The PDK used here is IHP SG13G2 with a modified .lib file: the timing, capacitance and power values were changed, while the .lef, .gds and wire RC files are unchanged. All results below are for the modified .lib, and differ from what the original PDK gives.

===== src/rtl/serial_link_pkg.sv =====
// Shared types and constants for the universal-shift-register serial link.
// Used by both the receiver and the transmitter-side controller.
package serial_link_pkg;

    typedef enum logic {
        IDLE  = 1'b0,
        SHIFT = 1'b1
    } rx_state_e;

    localparam logic MSB_FIRST = 1'b1;
    localparam logic LSB_FIRST = 1'b0;

endpackage


===== src/rtl/rx_out_buf.sv =====
// Single-entry valid/ready holding register for received words.
// A word arriving while the entry is full and not draining is dropped.
module rx_out_buf #(
    parameter int WIDTH = 4
) (
    input  logic             clk,
    input  logic             rst,
    input  logic             wr_en,
    input  logic [WIDTH-1:0] wr_data,
    input  logic             out_ready,
    input  logic             clr_err,
    output logic [WIDTH-1:0] out_data,
    output logic             out_valid,
    output logic             overrun
);

    logic [WIDTH-1:0] data_q, data_d;
    logic             valid_q, valid_d;
    logic             ovr_q, ovr_d;
    logic             drain;

    always_comb begin
        data_d  = data_q;
        valid_d = valid_q;
        ovr_d   = ovr_q;
        drain   = valid_q & out_ready;
        if (clr_err) begin
            ovr_d = 1'b0;
        end
        if (wr_en) begin
            if (!valid_q || drain) begin
                data_d  = wr_data;
                valid_d = 1'b1;
            end else begin
                ovr_d = 1'b1;
            end
        end else if (drain) begin
            valid_d = 1'b0;
        end
    end

    always_ff @(posedge clk or posedge rst) begin
        if (rst) begin
            data_q  <= '0;
            valid_q <= 1'b0;
            ovr_q   <= 1'b0;
        end else begin
            data_q  <= data_d;
            valid_q <= valid_d;
            ovr_q   <= ovr_d;
        end
    end

    assign out_data  = data_q;
    assign out_valid = valid_q;
    assign overrun   = ovr_q;

endmodule


===== src/rtl/serial_word_rx.sv =====
// Serial-to-parallel word receiver: assembles WIDTH-bit words MSB- or
// LSB-first from a qualified serial stream and buffers them for a consumer.
module serial_word_rx
    import serial_link_pkg::*;
#(
    parameter int WIDTH = 4
) (
    input  logic             clk,
    input  logic             rst,
    input  logic             ser_in,
    input  logic             bit_valid,
    input  logic             sof,
    input  logic             msb_first,
    output logic [WIDTH-1:0] out_data,
    output logic             out_valid,
    input  logic             out_ready,
    output logic             overrun,
    output logic             frame_err,
    input  logic             clr_err
);

    localparam int CW = $clog2(WIDTH + 1);

    rx_state_e        state_q, state_d;
    logic [WIDTH-1:0] shreg_q, shreg_d;
    logic [CW-1:0]    cnt_q, cnt_d;
    logic             order_q, order_d;
    logic             fe_q, fe_d;
    logic             word_done;
    logic [WIDTH-1:0] captured;
    logic [WIDTH-1:0] sof_word;

    always_comb begin
        if (order_q == MSB_FIRST) begin
            captured = {shreg_q[WIDTH-2:0], ser_in};
        end else begin
            captured = {ser_in, shreg_q[WIDTH-1:1]};
        end
        if (msb_first == MSB_FIRST) begin
            sof_word = {{(WIDTH-1){1'b0}}, ser_in};
        end else begin
            sof_word = {ser_in, {(WIDTH-1){1'b0}}};
        end
    end

    always_comb begin
        state_d   = state_q;
        shreg_d   = shreg_q;
        cnt_d     = cnt_q;
        order_d   = order_q;
        fe_d      = fe_q;
        word_done = 1'b0;
        if (clr_err) begin
            fe_d = 1'b0;
        end
        if (bit_valid) begin
            if (sof) begin
                // A sof mid-word abandons the partial word and restarts.
                if (state_q == SHIFT) begin
                    fe_d = 1'b1;
                end
                order_d = msb_first;
                shreg_d = sof_word;
                cnt_d   = CW'(1);
                state_d = SHIFT;
            end else if (state_q == SHIFT) begin
                shreg_d = captured;
                if (cnt_q == CW'(WIDTH - 1)) begin
                    word_done = 1'b1;
                    cnt_d     = '0;
                    state_d   = IDLE;
                end else begin
                    cnt_d = cnt_q + CW'(1);
                end
            end
        end
    end

    always_ff @(posedge clk or posedge rst) begin
        if (rst) begin
            state_q <= IDLE;
            shreg_q <= '0;
            cnt_q   <= '0;
            order_q <= MSB_FIRST;
            fe_q    <= 1'b0;
        end else begin
            state_q <= state_d;
            shreg_q <= shreg_d;
            cnt_q   <= cnt_d;
            order_q <= order_d;
            fe_q    <= fe_d;
        end
    end

    rx_out_buf #(
        .WIDTH(WIDTH)
    ) u_out_buf (
        .clk      (clk),
        .rst      (rst),
        .wr_en    (word_done),
        .wr_data  (captured),
        .out_ready(out_ready),
        .clr_err  (clr_err),
        .out_data (out_data),
        .out_valid(out_valid),
        .overrun  (overrun)
    );

    assign frame_err = fe_q;

endmodule


===== config.mk =====
export PLATFORM = ihp-sg13g2
export DESIGN_NAME = serial_word_rx
export DESIGN_NICKNAME = d
export VERILOG_FILES = /design/src/rtl/serial_link_pkg.sv /design/src/rtl/rx_out_buf.sv /design/src/rtl/serial_word_rx.sv
export SDC_FILE = /design/constraint.sdc
export NUM_CORES = 1
export LEC_CHECK = 0
export CORE_AREA = 25 25 88 91
export DETAILED_ROUTE_END_ITERATION = 16
export DIE_AREA = 0 0 113 116
export DONT_BUFFER_PORTS = 1
export GPL_TIMING_DRIVEN = 0
export LIB_FILES = /design/modified/sg13g2_stdcell_typ_1p20V_25C.lib
export SLEW_MARGIN = 20
export SYNTH_ARGS = -nofsm -noshare
export SYNTH_HDL_FRONTEND = slang
export SYNTH_SLANG_ARGS = --single-unit
export TNS_END_PERCENT = 5

===== constraint.sdc =====
create_clock -name clk -period 1 [get_ports clk]
set_input_delay 0.05 -clock clk [delete_from_list [all_inputs] [get_ports clk]]
set_output_delay 0.05 -clock clk [all_outputs]
set_load 0.01 [all_outputs]

===== ihp-sg13g2_excerpts/config.mk =====
# Some lines of ihp-sg13g2/config.mk
# A value set with ?= is a default, which the design's own settings replace.
export DONT_USE_CELLS += \
sg13g2_lgcp_1 \
sg13g2_sighold \
sg13g2_slgcp_1 \
sg13g2_dfrbp_2
export IO_PLACER_V ?= Metal2
export IO_PLACER_H ?= Metal3
export MIN_ROUTING_LAYER    ?= Metal2
export MAX_ROUTING_LAYER    ?= Metal5

===== ihp-sg13g2_excerpts/tech.lef =====
# Some lines of ihp-sg13g2/lef/sg13g2_tech.lef
LAYER Metal1
  TYPE ROUTING ;
  DIRECTION HORIZONTAL ;
  PITCH 0.42 ;
  WIDTH 0.16 ;
END Metal1
LAYER Metal2
  TYPE ROUTING ;
  DIRECTION VERTICAL ;
  PITCH 0.48 ;
  WIDTH 0.20 ;
END Metal2
LAYER Metal3
  TYPE ROUTING ;
  DIRECTION HORIZONTAL ;
  PITCH 0.42 ;
  WIDTH 0.20 ;
END Metal3
LAYER Metal4
  TYPE ROUTING ;
  DIRECTION VERTICAL ;
  PITCH 0.48 ;
  WIDTH 0.20 ;
END Metal4
LAYER Metal5
  TYPE ROUTING ;
  DIRECTION HORIZONTAL ;
  PITCH 0.42 ;
  WIDTH 0.20 ;
END Metal5
# Some lines of ihp-sg13g2/lef/sg13g2_stdcell.lef
SITE CoreSite
  CLASS CORE ;
  SIZE 0.48 BY 3.78 ;
END CoreSite

===== ihp-sg13g2_excerpts/setRC.tcl =====
# Some lines of ihp-sg13g2/setRC.tcl
# kohm/um and pF/um, for estimates until the routed wires are extracted.
set_layer_rc -layer Metal2 -resistance 2.53519E-03 -capacitance 1.69121E-04
set_layer_rc -layer Metal3 -resistance 1.54329E-03 -capacitance 1.82832E-04
set_layer_rc -layer Metal4 -resistance 6.31424E-04 -capacitance 1.66454E-04
set_layer_rc -layer Metal5 -resistance 6.84051E-04 -capacitance 8.57431E-05
set_wire_rc -signal -resistance 2.07259E-03 -capacitance 1.73072E-04
set_wire_rc -clock -resistance 2.48603E-03 -capacitance 1.44812E-04

===== ihp-sg13g2_excerpts/modified/cells.lib =====
/* Modified .lib (not the original IHP SG13G2 values) */
/* An excerpt, not the whole library; the values are the modified ones that the flow read. It holds,
   for a selection of cell families, the type with the most total area after synthesis (run 1). It
   also covers part of the worst setup path after synthesis (run 1). Delay tables are given for some
   arcs of that path, cut to the rows and columns near its slews and loads. Where several tables fit
   an arc's edges, the slowest sets its delay; tables that set no delay on this path are left out.
   The other tables are samples, cut to their first index points. Other cells, attributes and tables
   are omitted. */
/* /design/modified/sg13g2_stdcell_typ_1p20V_25C.lib (modified) */
library (sg13g2_stdcell_typ_1p20V_25C) {
  delay_model : table_lookup;
  capacitive_load_unit (1,pf);
  leakage_power_unit : "1pW";
  time_unit : "1ns";
  voltage_unit : "1V";
  nom_voltage : 1.2;
  power_lut_template (POWER_7x7ds1) {
    variable_1 : input_transition_time;
    variable_2 : total_output_net_capacitance;
  }
  lu_table_template (TIMING_DELAY_7x7ds1) {
    variable_1 : input_net_transition;
    variable_2 : total_output_net_capacitance;
  }
  power_lut_template (passive_POWER_7x1ds1) {
    variable_1 : input_transition_time;
  }
  cell (sg13g2_a21o_1) {
    area : 12.7008;
    pin (X) {
      direction : "output";
      function : "((A1*A2)+B1)";
      max_capacitance : 0.3;
      timing () {
        related_pin : "A2";
        timing_sense : positive_unate;
        timing_type : combinational;
        when : "!B1";
        cell_rise (TIMING_DELAY_7x7ds1) {
          index_1 ("0.0966, 0.174, 0.3294");
          index_2 ("0.001, 0.0234, 0.039");
          values ( \
            "0.136777, 0.21915, 0.270076", \
            "0.164918, 0.248561, 0.299572", \
            "0.207373, 0.293301, 0.344305" \
          );
        }
      }
    }
    pin (A1) {
      direction : "input";
      capacitance : 0.00301651;
      rise_capacitance : 0.00300808;
      fall_capacitance : 0.00302496;
    }
    pin (A2) {
      direction : "input";
      capacitance : 0.00311615;
      rise_capacitance : 0.00316504;
      fall_capacitance : 0.00306724;
    }
    pin (B1) {
      direction : "input";
      capacitance : 0.00292111;
      rise_capacitance : 0.00299252;
      fall_capacitance : 0.00284971;
    }
  }
  cell (sg13g2_a21oi_1) {
    area : 9.072;
    cell_leakage_power : 246.126;
    pin (Y) {
      direction : "output";
      function : "!((A1*A2)+B1)";
      max_capacitance : 0.3;
    }
    pin (A1) {
      direction : "input";
      capacitance : 0.00334545;
      rise_capacitance : 0.00331437;
      fall_capacitance : 0.00337653;
    }
    pin (A2) {
      direction : "input";
      capacitance : 0.00338493;
      rise_capacitance : 0.00343636;
      fall_capacitance : 0.00333351;
    }
    pin (B1) {
      direction : "input";
      capacitance : 0.0031949;
      rise_capacitance : 0.00327317;
      fall_capacitance : 0.00311665;
    }
  }
  cell (sg13g2_and2_1) {
    area : 9.072;
    cell_leakage_power : 220.176;
    pin (X) {
      direction : "output";
      function : "(A*B)";
      max_capacitance : 0.3;
      timing () {
        related_pin : "A";
        timing_sense : positive_unate;
        timing_type : combinational;
        cell_rise (TIMING_DELAY_7x7ds1) {
          index_1 ("0.0186, 0.0966, 0.174");
          index_2 ("0.001, 0.0234, 0.039");
          values ( \
            "0.0689494, 0.140485, 0.185936", \
            "0.102427, 0.174975, 0.220347", \
            "0.124395, 0.197803, 0.24341" \
          );
        }
      }
    }
    pin (A) {
      direction : "input";
      capacitance : 0.00223745;
      rise_capacitance : 0.00223905;
      fall_capacitance : 0.00223585;
    }
    pin (B) {
      direction : "input";
      capacitance : 0.00223179;
      rise_capacitance : 0.00227876;
      fall_capacitance : 0.00218481;
    }
  }
  cell (sg13g2_dfrbpq_1) {
    area : 48.9888;
    cell_leakage_power : 832.141;
    pin (Q) {
      direction : "output";
      function : "IQ";
      max_capacitance : 0.3;
      timing () {
        related_pin : "CLK";
        timing_sense : non_unate;
        timing_type : rising_edge;
        cell_fall (TIMING_DELAY_7x7ds1) {
          index_1 ("0.0186, 0.0966");
          index_2 ("0.001, 0.0234");
          values ( \
            "0.121885, 0.165203", \
            "0.151596, 0.195014" \
          );
        }
      }
    }
    pin (CLK) {
      direction : "input";
      capacitance : 0.00218805;
      rise_capacitance : 0.00234579;
      fall_capacitance : 0.00200402;
      internal_power () {
        rise_power (passive_POWER_7x1ds1) {
          index_1 ("0.0186, 0.0966");
          values ( \
            "0.00806416, 0.00778216" \
          );
        }
      }
    }
    pin (D) {
      direction : "input";
      capacitance : 0.0011215;
      rise_capacitance : 0.00111353;
      fall_capacitance : 0.00112948;
    }
    pin (RESET_B) {
      direction : "input";
      capacitance : 0.00401846;
      rise_capacitance : 0.00402631;
      fall_capacitance : 0.00401192;
    }
    ff (IQ,IQN) {
      clear : "RESET_B'";
      clocked_on : "CLK";
      next_state : "D";
    }
  }
  cell (sg13g2_inv_1) {
    area : 5.4432;
    cell_leakage_power : 106.475;
    pin (Y) {
      direction : "output";
      function : "!(A)";
      max_capacitance : 0.3;
      timing () {
        related_pin : "A";
        timing_sense : negative_unate;
        timing_type : combinational;
        cell_rise (TIMING_DELAY_7x7ds1) {
          index_1 ("0.0186, 0.0966");
          index_2 ("0.001, 0.0234");
          values ( \
            "0.0250889, 0.103574", \
            "0.0485967, 0.155402" \
          );
        }
      }
    }
    pin (A) {
      direction : "input";
      capacitance : 0.00220794;
      rise_capacitance : 0.00224778;
      fall_capacitance : 0.0021681;
    }
  }
  cell (sg13g2_mux2_1) {
    area : 18.144;
    cell_leakage_power : 248.802;
    pin (X) {
      direction : "output";
      function : "(!S*A0)+(S*A1)";
      max_capacitance : 0.3;
      timing () {
        related_pin : "A0";
        timing_sense : positive_unate;
        timing_type : combinational;
        cell_rise (TIMING_DELAY_7x7ds1) {
          index_1 ("0.0186, 0.0966");
          index_2 ("0.001, 0.0234, 0.039");
          values ( \
            "0.0668757, 0.126655, 0.16423", \
            "0.0969375, 0.156998, 0.194655" \
          );
        }
      }
      internal_power () {
        related_pin : "S";
        rise_power (POWER_7x7ds1) {
          index_1 ("0.0186, 0.0966, 0.174");
          index_2 ("0.001, 0.0234, 0.039");
          values ( \
            "0.00889523, 0.00926822, 0.00929517", \
            "0.00880572, 0.0091598, 0.00921703", \
            "0.00877515, 0.00905984, 0.0091202" \
          );
        }
      }
    }
    pin (A0) {
      direction : "input";
      capacitance : 0.00239127;
      rise_capacitance : 0.00242779;
      fall_capacitance : 0.00235475;
    }
    pin (A1) {
      direction : "input";
      capacitance : 0.00248076;
      rise_capacitance : 0.00251713;
      fall_capacitance : 0.0024444;
    }
    pin (S) {
      direction : "input";
      capacitance : 0.00434327;
      rise_capacitance : 0.00438307;
      fall_capacitance : 0.00430347;
    }
  }
  cell (sg13g2_nand2_1) {
    area : 7.2576;
    cell_leakage_power : 85.3079;
    pin (Y) {
      direction : "output";
      function : "!(A*B)";
      max_capacitance : 0.3;
      timing () {
        related_pin : "A";
        timing_sense : negative_unate;
        timing_type : combinational;
        cell_rise (TIMING_DELAY_7x7ds1) {
          index_1 ("0.0186, 0.0966, 0.174");
          index_2 ("0.001, 0.0234");
          values ( \
            "0.0190831, 0.0729627", \
            "0.0367127, 0.108791", \
            "0.0455106, 0.137179" \
          );
        }
      }
    }
    pin (A) {
      direction : "input";
      capacitance : 0.00274163;
      rise_capacitance : 0.00278126;
      fall_capacitance : 0.00270201;
    }
    pin (B) {
      direction : "input";
      capacitance : 0.00282921;
      rise_capacitance : 0.00294123;
      fall_capacitance : 0.00271719;
    }
  }
  cell (sg13g2_nor2b_1) {
    area : 9.072;
    cell_leakage_power : 151.099;
    pin (Y) {
      direction : "output";
      function : "!(A+!B_N)";
      max_capacitance : 0.3;
      timing () {
        related_pin : "A";
        timing_sense : negative_unate;
        timing_type : combinational;
        cell_rise (TIMING_DELAY_7x7ds1) {
          index_1 ("0.0186, 0.0966, 0.174");
          index_2 ("0.001, 0.0234, 0.039");
          values ( \
            "0.0275512, 0.131109, 0.20144", \
            "0.0454382, 0.158621, 0.229042", \
            "0.0550807, 0.184706, 0.256237" \
          );
        }
      }
    }
    pin (A) {
      direction : "input";
      capacitance : 0.00248496;
      rise_capacitance : 0.00254777;
      fall_capacitance : 0.00242214;
    }
    pin (B_N) {
      direction : "input";
      capacitance : 0.00192604;
      rise_capacitance : 0.00195171;
      fall_capacitance : 0.00190038;
    }
  }
  cell (sg13g2_o21ai_1) {
    area : 9.072;
    cell_leakage_power : 192.493;
    pin (Y) {
      direction : "output";
      function : "!((A1+A2)*B1)";
      max_capacitance : 0.3;
      timing () {
        related_pin : "A1";
        timing_sense : negative_unate;
        timing_type : combinational;
        cell_rise (TIMING_DELAY_7x7ds1) {
          index_1 ("0.0186, 0.0966");
          index_2 ("0.001, 0.0234, 0.039");
          values ( \
            "0.0835519, 0.279534, 0.41373", \
            "0.119185, 0.32004, 0.45459" \
          );
        }
      }
      internal_power () {
        related_pin : "B1";
        rise_power (POWER_7x7ds1) {
          index_1 ("0.0186, 0.0966, 0.174");
          index_2 ("0.001, 0.0234");
          values ( \
            "0.00110473, 0.00143974", \
            "0.00100468, 0.00128577", \
            "0.00110141, 0.00119141" \
          );
        }
      }
    }
    pin (A1) {
      direction : "input";
      capacitance : 0.0034727;
      rise_capacitance : 0.00356811;
      fall_capacitance : 0.00337729;
    }
    pin (A2) {
      direction : "input";
      capacitance : 0.00344082;
      rise_capacitance : 0.00363337;
      fall_capacitance : 0.00324827;
    }
    pin (B1) {
      direction : "input";
      capacitance : 0.00330592;
      rise_capacitance : 0.00339861;
      fall_capacitance : 0.00321323;
    }
  }
  cell (sg13g2_or2_1) {
    area : 9.072;
    cell_leakage_power : 121.789;
    pin (X) {
      direction : "output";
      function : "(A+B)";
      max_capacitance : 0.3;
      timing () {
        related_pin : "A";
        timing_sense : positive_unate;
        timing_type : combinational;
        cell_rise (TIMING_DELAY_7x7ds1) {
          index_1 ("0.0186, 0.0966");
          index_2 ("0.001, 0.0234");
          values ( \
            "0.0738404, 0.160267", \
            "0.122525, 0.209637" \
          );
        }
      }
    }
    pin (A) {
      direction : "input";
      capacitance : 0.00190094;
      rise_capacitance : 0.00189366;
      fall_capacitance : 0.00190821;
    }
    pin (B) {
      direction : "input";
      capacitance : 0.00176878;
      rise_capacitance : 0.0018087;
      fall_capacitance : 0.00172886;
    }
  }
}

(results with the modified .lib)
# == Use of the excerpt's cells after synthesis (run 1) ==
# synth_cell_usage
cell_type,n,area_um2
dfrbpq_1,16,783.8
mux2_1,8,145.2
o21ai_1,8,72.6
inv_1,7,38.1
a21oi_1,4,36.3
nand2_1,5,36.3
nor2b_1,4,36.3
a21o_1,2,25.4
and2_1,1,9.1
or2_1,1,9.1
other types (6),10,110.7
total,66,1302.7

# == Slew, load and delay along the worst setup path after synthesis (run 1) ==
# Ideal clock, no wire load.
# synth_path_start
path_kind,register -> register
launch_clock_arrival_ns,0.0000
# synth_path_arcs
cell_type,pins,edges,in_slew_ns,fanout,output_load_pF,cell_delay_ns,out_arrival_ns
dfrbpq_1,CLK to Q,rise to fall,0.0000,7,0.0208,0.1531,0.1531
o21ai_1,A1 to Y,fall to rise,0.0563,7,0.0234,0.2986,0.4517
a21o_1,A2 to X,rise to rise,0.3270,1,0.0011,0.2072,0.6588
# synth_capture
arrival_time_ns,0.6588
required_ns,0.9055
path_slack_ns,0.2467

(results with the modified .lib)
==> reports/results.ini, run 1 <==
[run_status]
status=complete, no violations

[clock_network]
htreeDepth=2
clock_path_buffers=2
cts_tree=done
worstSkewPairLatency_ns=0.18
cts_buffers=5
cts_sinks=16
post_cts_resized=0
clk_pin_slew_ns=0.05
clock-root-buffer=buf_2

[sta]
fin_crit_sh=0.9037
hold_viol_final=0
tightest_slew_ns=0.2440
setup_viol=0
finalSetupTns_ns=0
post-route-min-period_ns=0.9037
fin_ws_ns=0.09635
finClkSkew_ns=0.005788
fanout_violations=0
rsz0062_at_grt=no
report.final.slew_viol_count=0
fmax_mhz=1107
slew_headroom=0.9027

[cells_and_area]
syn_to_final_growth_pct=15.18
diodes=0
fin_cells=84
final_design_area_no_fill_mm2=0.001501
layout-drive-gt1-share=0.08333
final_nets=94

[synth]
synth_seq_cells=16
yosys-top-cells-area=dfrbpq_1 (60%), mux2_1 (11%), o21ai_1 (5.6%), inv_1 (2.9%), a21oi_1 (2.8%)
synth.net_count=74
synth_common_cells=dfrbpq_1 (16), mux2_1 (8), o21ai_1 (8)
ys.flop_type=dfrbpq_1
yosys.cell_count.top_type=dfrbpq_1
yosysTopAreaCell=dfrbpq_1
postSynthAreaPerCell_um2=19.74
synth_top_area_share=0.6017
synth_area_mm2=0.001303
ys.warnings.count=1
synth-seq-area-share=0.6017
synthCells=66
ys_types=16

[drt]
wl_um=2348
drtPass1Iterations=4
ant_nets=0
vias_per_cell=6.238
drt_iter0_markers=44
vias=524
drc=0
avgRoutedWirePerCell_um=27.95

[global_route]
grt_use_total=0.02732
gr-usage-metal3=0.04227
antenna_found_initial=0
grt_first_pass_wirelength_um=3592
grt_pass1_vias=532
busiest_layer=Metal2
grt.metal2_usage=0.06962
grt_start_max_net_pins=9
grt-ovfl-total=0
grt_use_metal4=0

[worst_setup_path]
r2r_start=state_q
cp_common_cell=dlygate4sd3_1
critPathMaxStageDelay_ns=0.41
crit_path_max_fanout=2
worstReg2RegEnd=u_out_buf.out_data[3]
crit_slowest_cell=dlygate4sd3_1
crit_chain=dlygate4sd3_1, o21ai_1, dlygate4sd3_1
crit_arrival_ns=1.00
crit_type=input port to flip-flop
endpoint_kind=flip-flop
critPathRequiredTime_ns=1.09
crit_path_start_kind=input port
reg2reg_depth=3
r2r_slack_ns=0.13

[pwr]
power_density_mw_per_mm2=920.1
p_leak_nw=261.1
peakVddDrop_v=0.003939
power.total_mw=1.381

[place]
portBuffers=0
dpl.cell_count=68
dpl.hpwl_um=1745
place_area_mm2=0.001317
place_ws_ns=0.07600
place_congestion=0.4808

[die]
taps=0
die_h_um=116
initial_core_util=0.3249
dieArea_mm2=0.01311
core_area_mm2=0.004010
die_w_um=113
io_pins=15
rows=17

[worst_hold_path]
hold_start=sof
hold_path_depth=2
hold_path_class=input port to flip-flop
holdPathEnd=order_q

[job]
maxCapViolations=0

-- worst max-delay path: cells and delay by family --
kind,cells,cell delay (ns)
buffers and inverters,2,0.81
AO/OA/AOI/OAI,1,0.14
-- worst max path at each step --
stage	startpoint	endpoint	slack [ns]	cells past startpoint
3_5_place_dp	state_q	shreg_q[0]	0.08	3
2_1_floorplan	state_q	shreg_q[1]	0.25	2
5_1_grt	state_q	u_out_buf.out_data[3]	0.03	3
6_report	clr_err	frame_err	0.1	3
4_1_cts	state_q	shreg_q[0]	0.06	3
3_3_place_gp	state_q	shreg_q[3]	0.11	3
-- area by class of cell --
cell class,instances,area (um^2)
fill,257,2509
sequential,16,783.8
multi-input combinational,43,480.8
timing repair buffer,13,152.4
clock buffer,5,45.36
inverter,7,38.10
-- kinds of logic after synthesis --
| group | after synthesis | share of synthesized area |
|---|---|---|
| AOI/OAI and AO/OA | 16 | 0.1253 |
| buffers and inverters | 7 | 0.02925 |
| and+or+nand+nor | 19 | 0.1323 |
| DFF | 16 | 0.6017 |
| muxes | 8 | 0.1114 |
-- flip-flops by register name, indices dropped and copies added (netlist names) --
name	count
order_q	1
u_out_buf.out_valid	1
state_q	1
u_out_buf.overrun	1
frame_err	1
cnt_q	3
shreg_q	4
u_out_buf.out_data	4
-- cells in the final DEF (no fill, tap or decap) --
master | synthesis | routed
nand2_1 | 5 | 5
mux2_1 | 8 | 8
a21oi_1 | 4 | 4
dfrbpq_1 | 16 | 16
nor2b_1 | 4 | 4
and2_1 | 1 | 1
nand3_1 | 2 | 2
nand2b_1 | 2 | 2
dlygate4sd3_1 | 0 | 6
nand3b_1 | 2 | 2
a221oi_1 | 2 | 2
or2_1 | 1 | 1
a21o_1 | 2 | 2
nor3_1 | 1 | 1
buf_1 | 0 | 5
nand4_1 | 1 | 1
buf_2 | 0 | 7
o21ai_1 | 8 | 8
inv_1 | 7 | 7
-- stage by stage --
step | hold slack (ns) | util
2_1_floorplan | 0.1326 | -
3_3_place_gp | 0.1361 | 0.3249
3_5_place_dp | 0.1439 | 0.3285
4_1_cts | 0.005220 | 0.3643
5_1_grt | 0.01087 | 0.3742
6_report | 0.002480 | 0.3742
-- layer usage --
| layer | share of wire | wire length (um) | up-vias |
|---|---|---|---|
| Metal1 | - | - | 280 |
| Metal2 | 0.54 | 1269 | 234 |
| Metal3 | 0.43 | 1014 | 10 |
| Metal4 | 0.027 | 64 | 0 |
| Metal5 | 0 | 0 | - |
-- what timing repair did --
action | in CTS | in global routing
endpoints found under the setup margin | 0 | 4
hold buffers | 6 | 0
hold endpoints to repair | 6 | 0
setup buffers | 0 | 5
-- report_power, final --
group	internal [mW]	total (mW)	switching [mW]
Sequential	0.816	0.939	0.123
Combinational	0.145	0.249	0.104
Clock	0.0775	0.192	0.115
Total	1.04	1.38	0.342
(Power assumes the default switching activity.)
==> run 2: changes to the inputs <==
- CORE_AREA: 25 25 88 91 -> 18 18 81 84
- DIE_AREA: 0 0 113 116 -> 0 0 99 102
(results with the modified .lib)
==> run 2 against run 1 <==
Net effect:
- non-clock buffer count shrank 3
- die area decreased by 23%
- count of clock-buffer cells in the layout stayed put
- clock skew up 0.0069 ns
- via count shrank 2.1%
- first-iteration DRC count shrank 36%
- global-route usage grew 0.72 points
- sequential share of layout area increased by 0.83 points
- core utilization is 0.59 points lower
- sequential cell count is the same
- critical path depth unchanged
- critical endpoint is now u_out_buf.out_data[0]
- largest power group unchanged
==> reports/results.ini, run 2 (same netlist as run 1, synthesis figures left out) <==
[run_status]
status=complete, no violations

[worst_setup_path]
crit_arrival_ns=1.00
reg2reg_depth=3
r2r_start=state_q
crit_path_start_kind=flip-flop
worstReg2RegEnd=u_out_buf.out_data[0]
crit_path_max_fanout=7
worstSetupStartpoint=state_q
endpoint_kind=flip-flop
crit_type=flip-flop to flip-flop
r2r_slack_ns=0.08
critPathRequiredTime_ns=1.08

[cells_and_area]
layout-drive-gt1-share=0.07407
layout_commonest_cell=dfrbpq_1
nFillCells=257
diodes=0
register_area_um2=783.8
final_nets=91
final_cell_mix=dfrbpq_1 (16), mux2_1 (8), o21ai_1 (8), inv_1 (7)
syn_to_final_growth_pct=13.37
multiInputGateArea_um2=480.8
finish.utilization=0.3683

[drt]
wl_um=2235
ant_nets=0
drt_iter0_markers=28
drc=0
drtPass1Iterations=4
vias=513
vias_per_cell=6.333
avgRoutedWirePerCell_um=27.59

[sta]
rsz0062_at_grt=no
slew_headroom=0.8850
fanout_violations=0
finalSetupTns_ns=0
fin_crit_sh=0.9192
hold_viol_final=0
report.final.slew_viol_count=0
post-route-min-period_ns=0.9192
setup_viol=0
whs_ns=0.01104
finClkSkew_ns=0.01264
tightest_slew_ns=0.2883
fmax_mhz=1088
fin_ws_ns=0.08085

[place]
portBuffers=0
dpl.hpwl_um=1699
place_ws_ns=0.1039
place_congestion=0.4545

[global_route]
grt_use_metal4=0
grt_start_max_net_pins=9
busiest_layer=Metal2
grt_pass1_vias=558
antenna_found_initial=0
grt.metal2_usage=0.09027
grt_first_pass_wirelength_um=3600
grt_use_total=0.03452
gr-usage-metal3=0.05165
grt-ovfl-total=0

[die]
initial_core_util=0.3249
taps=0
dieArea_mm2=0.01010
core_area_mm2=0.004010
rows=17
die_w_um=99
io_pins=15
die_h_um=102

[clock_network]
worstSkewPairLatency_ns=0.18
clk_pin_slew_ns=0.05
cts_sinks=16
clock_path_buffers=2
htreeDepth=2
cts_tree=done
cts_buffers=5
post_cts_resized=0
clock-root-buffer=buf_2

[worst_hold_path]
hold_start=sof
hold_path_class=input port to flip-flop
hold_path_depth=2
holdPathEnd=order_q

[pwr]
peakVddDrop_v=0.003732
p_leak_nw=263.3
power_density_mw_per_mm2=930.3

[job]
maxCapViolations=0

run 2: cell count changes in the layout (fill, tap and decap cells not counted):
cell | before | now
buf_1 | 5 | 3
buf_2 | 7 | 6
run 2: area by class of cell:
| type | count | area share |
|---|---|---|
| Clock buffer | 5 | 0.03071 |
| Inverter | 7 | 0.02580 |
| Multi-Input combinational cell | 43 | 0.3256 |
| Sequential cell | 16 | 0.5307 |
| Timing Repair Buffer | 10 | 0.08722 |
run 2: power by group:
part | switching [mW] | total (mW) | internal (mW)
clock | 0.115 | 0.193 | 0.0776
sequential | 0.124 | 0.940 | 0.816
combinational | 0.102 | 0.241 | 0.139
run 2: how the worst max path moves through the flow:
stage | to | slack (ns) | depth (start not counted)
after floorplan | shreg_q[1] | 0.25 | 2
after detailed placement | shreg_q[3] | 0.10 | 3
final | u_out_buf.out_data[0] | 0.08 | 3
after global routing | u_out_buf.out_data[0] | 0.02 | 3
after CTS | shreg_q[3] | 0.09 | 3
after global placement | shreg_q[3] | 0.11 | 3
run 2: critical path: stages, from the launching register on:
cell      delay [ns]
dfrbpq_1        0.20
nand3b_1        0.16
nor3_1          0.26
mux2_1          0.19
run 2: stage by stage:
step | cell area, um^2 | std cells | power, mW
2_1_floorplan | 1303 | 66 | 1.090
3_3_place_gp | 1303 | 66 | 1.148
3_5_place_dp | 1317 | 68 | 1.170
4_1_cts | 1461 | 79 | 1.382
5_1_grt | 1477 | 81 | 1.451
6_report | 1477 | 81 | 1.374
run 2: timing repair:
item,CTS,global route
setup buffers,0,2
hold endpoints to repair,6,0
endpoints found under the setup margin,0,4
hold buffers,6,0
run 2: layer usage:
metal | vias up | wire [um]
Metal5 | - | 0
Metal4 | 0 | 7
Metal3 | 2 | 984
Metal2 | 236 | 1242
Metal1 | 275 | -
==> run 3: changes to the inputs <==
- clock period: 1 -> 0.9 ns (I/O delays scaled with it)
(results with the modified .lib)
==> run 3 against run 2 <==
Net effect:
- first-iteration DRC count fell by 11%
- combinational power grew 14%
- clock skew barely moved
- register-to-register slack about the same
- core utilization increased by 0.63 points
- worst setup slack got worse by 0.048 ns
- power grew 12%
- worst hold slack improved by 0.0093 ns
- sequential share of layout area shrank 0.78 points
- count of clock-buffer cells in the layout is the same
- clock power up 11%
- highest routed layer unchanged
==> reports/results.ini, run 3 (same netlist as run 1, synthesis figures left out) <==
[run_status]
status=complete, no violations

[die]
core_area_mm2=0.004010
rows=17
taps=0
die_w_um=99
io_pins=15
die_h_um=102
dieArea_mm2=0.01010
initial_core_util=0.3249

[drt]
ant_nets=0
vias=526
drc=0
wl_um=2261
drt_iter0_markers=25
avgRoutedWirePerCell_um=27.57
drtPass1Iterations=4
vias_per_cell=6.415

[worst_setup_path]
worstReg2RegEnd=frame_err
crit_arrival_ns=0.94
reg2reg_depth=3
crit_path_start_kind=input port
critPathRequiredTime_ns=0.98
crit_type=input port to flip-flop
r2r_start=frame_err
r2r_slack_ns=0.08
endpoint_kind=flip-flop
crit_path_max_fanout=2

[sta]
rsz0062_at_grt=no
setup_viol=0
fin_crit_sh=0.9640
report.final.slew_viol_count=0
finClkSkew_ns=0.01297
hold_viol_final=0
fmax_mhz=1153
slew_headroom=0.9235
post-route-min-period_ns=0.8676
fanout_violations=0
finalSetupTns_ns=0
tightest_slew_ns=0.1919

[cells_and_area]
final_cell_mix=dfrbpq_1 (15), mux2_1 (8), o21ai_1 (8), inv_1 (7), dlygate4sd3_1 (7)
diodes=0
register_area_um2=785.6
final_nets=92
nFillCells=252
syn_to_final_growth_pct=15.32
layout_commonest_cell=dfrbpq_1
multiInputGateArea_um2=488.1
finish.utilization=0.3747
fin_cells=82
layout-drive-gt1-share=0.09756

[clock_network]
htreeDepth=2
clock-root-buffer=buf_2
clock_path_buffers=2
cts_tree=done
worstSkewPairLatency_ns=0.18
clk_pin_slew_ns=0.05
cts_sinks=16
cts_buffers=5

[place]
dpl.cell_count=68
portBuffers=0
place_congestion=0.4545
dpl.hpwl_um=1699

[worst_hold_path]
hold_path_depth=3
hold_path_class=input port to flip-flop
hold_start=bit_valid
holdPathEnd=cnt_q[2]

[global_route]
grt_pass1_vias=565
grt_use_total=0.03536
antenna_found_initial=0
grt_start_max_net_pins=9
grt_first_pass_wirelength_um=3729
grt-ovfl-total=0

[job]
maxCapViolations=0

[pwr]
power.total_mw=1.538
power_density_mw_per_mm2=1024
p_leak_nw=262.0
peakVddDrop_v=0.004250

run 3: per-layer routing:
metal	vias up	GRT usage	wire length, um
Metal1	277	-	-
Metal2	241	0.09356	1269
Metal3	8	0.05203	975
Metal4	0	0	16
Metal5	-	0	0
run 3: how the worst max path moves through the flow:
stage                 start         end  slack [ns]
finish              clr_err   frame_err        0.03
detailed placement  state_q  shreg_q[3]       0.004
CTS                 clr_err   frame_err        0.07
global route        clr_err   frame_err       0.006
global placement    state_q  shreg_q[3]        0.01
floorplan           state_q  shreg_q[1]        0.15
run 3: report_power, final:
part           internal (mW)  switching (mW)  total (mW)
clock                 0.0863           0.129       0.215
combinational          0.158           0.116       0.274
sequential             0.909           0.140        1.05
total                   1.15           0.384        1.54
run 3: critical path, cell delays in order:
cell	delay, ns
dlygate4sd3_1	0.38
o21ai_1	0.11
dlygate4sd3_1	0.41
run 3: final cells by class:
type                    count  share of cell area
flip-flops and latches     16              0.5229
multi-input cells          43              0.3249
repair buffers             11             0.09662
clock buffers               5             0.03019
inverters                   7             0.02536
run 3: what timing repair did:
| item | CTS | global route |
|---|---|---|
| gates resized for setup | 1 | 1 |
| endpoints found under the setup margin | 6 | 1 |
| hold buffers | 7 | 0 |
| pin swaps | 1 | 1 |
| setup buffers | 2 | 0 |
| endpoints found under the hold margin | 6 | 0 |
run 3: stage by stage:
stage / setup slack [ns] / instance area (um^2) / hold slack, ns
after floorplan: 0.1467 / 1303 / 0.1276
after global placement: 0.01071 / 1303 / 0.1334
after detailed placement: 0.003921 / 1317 / 0.1325
after CTS: 0.06879 / 1501 / 0.01520
after global routing: 0.005738 / 1502 / 0.002875
final: 0.03243 / 1502 / 0.02037
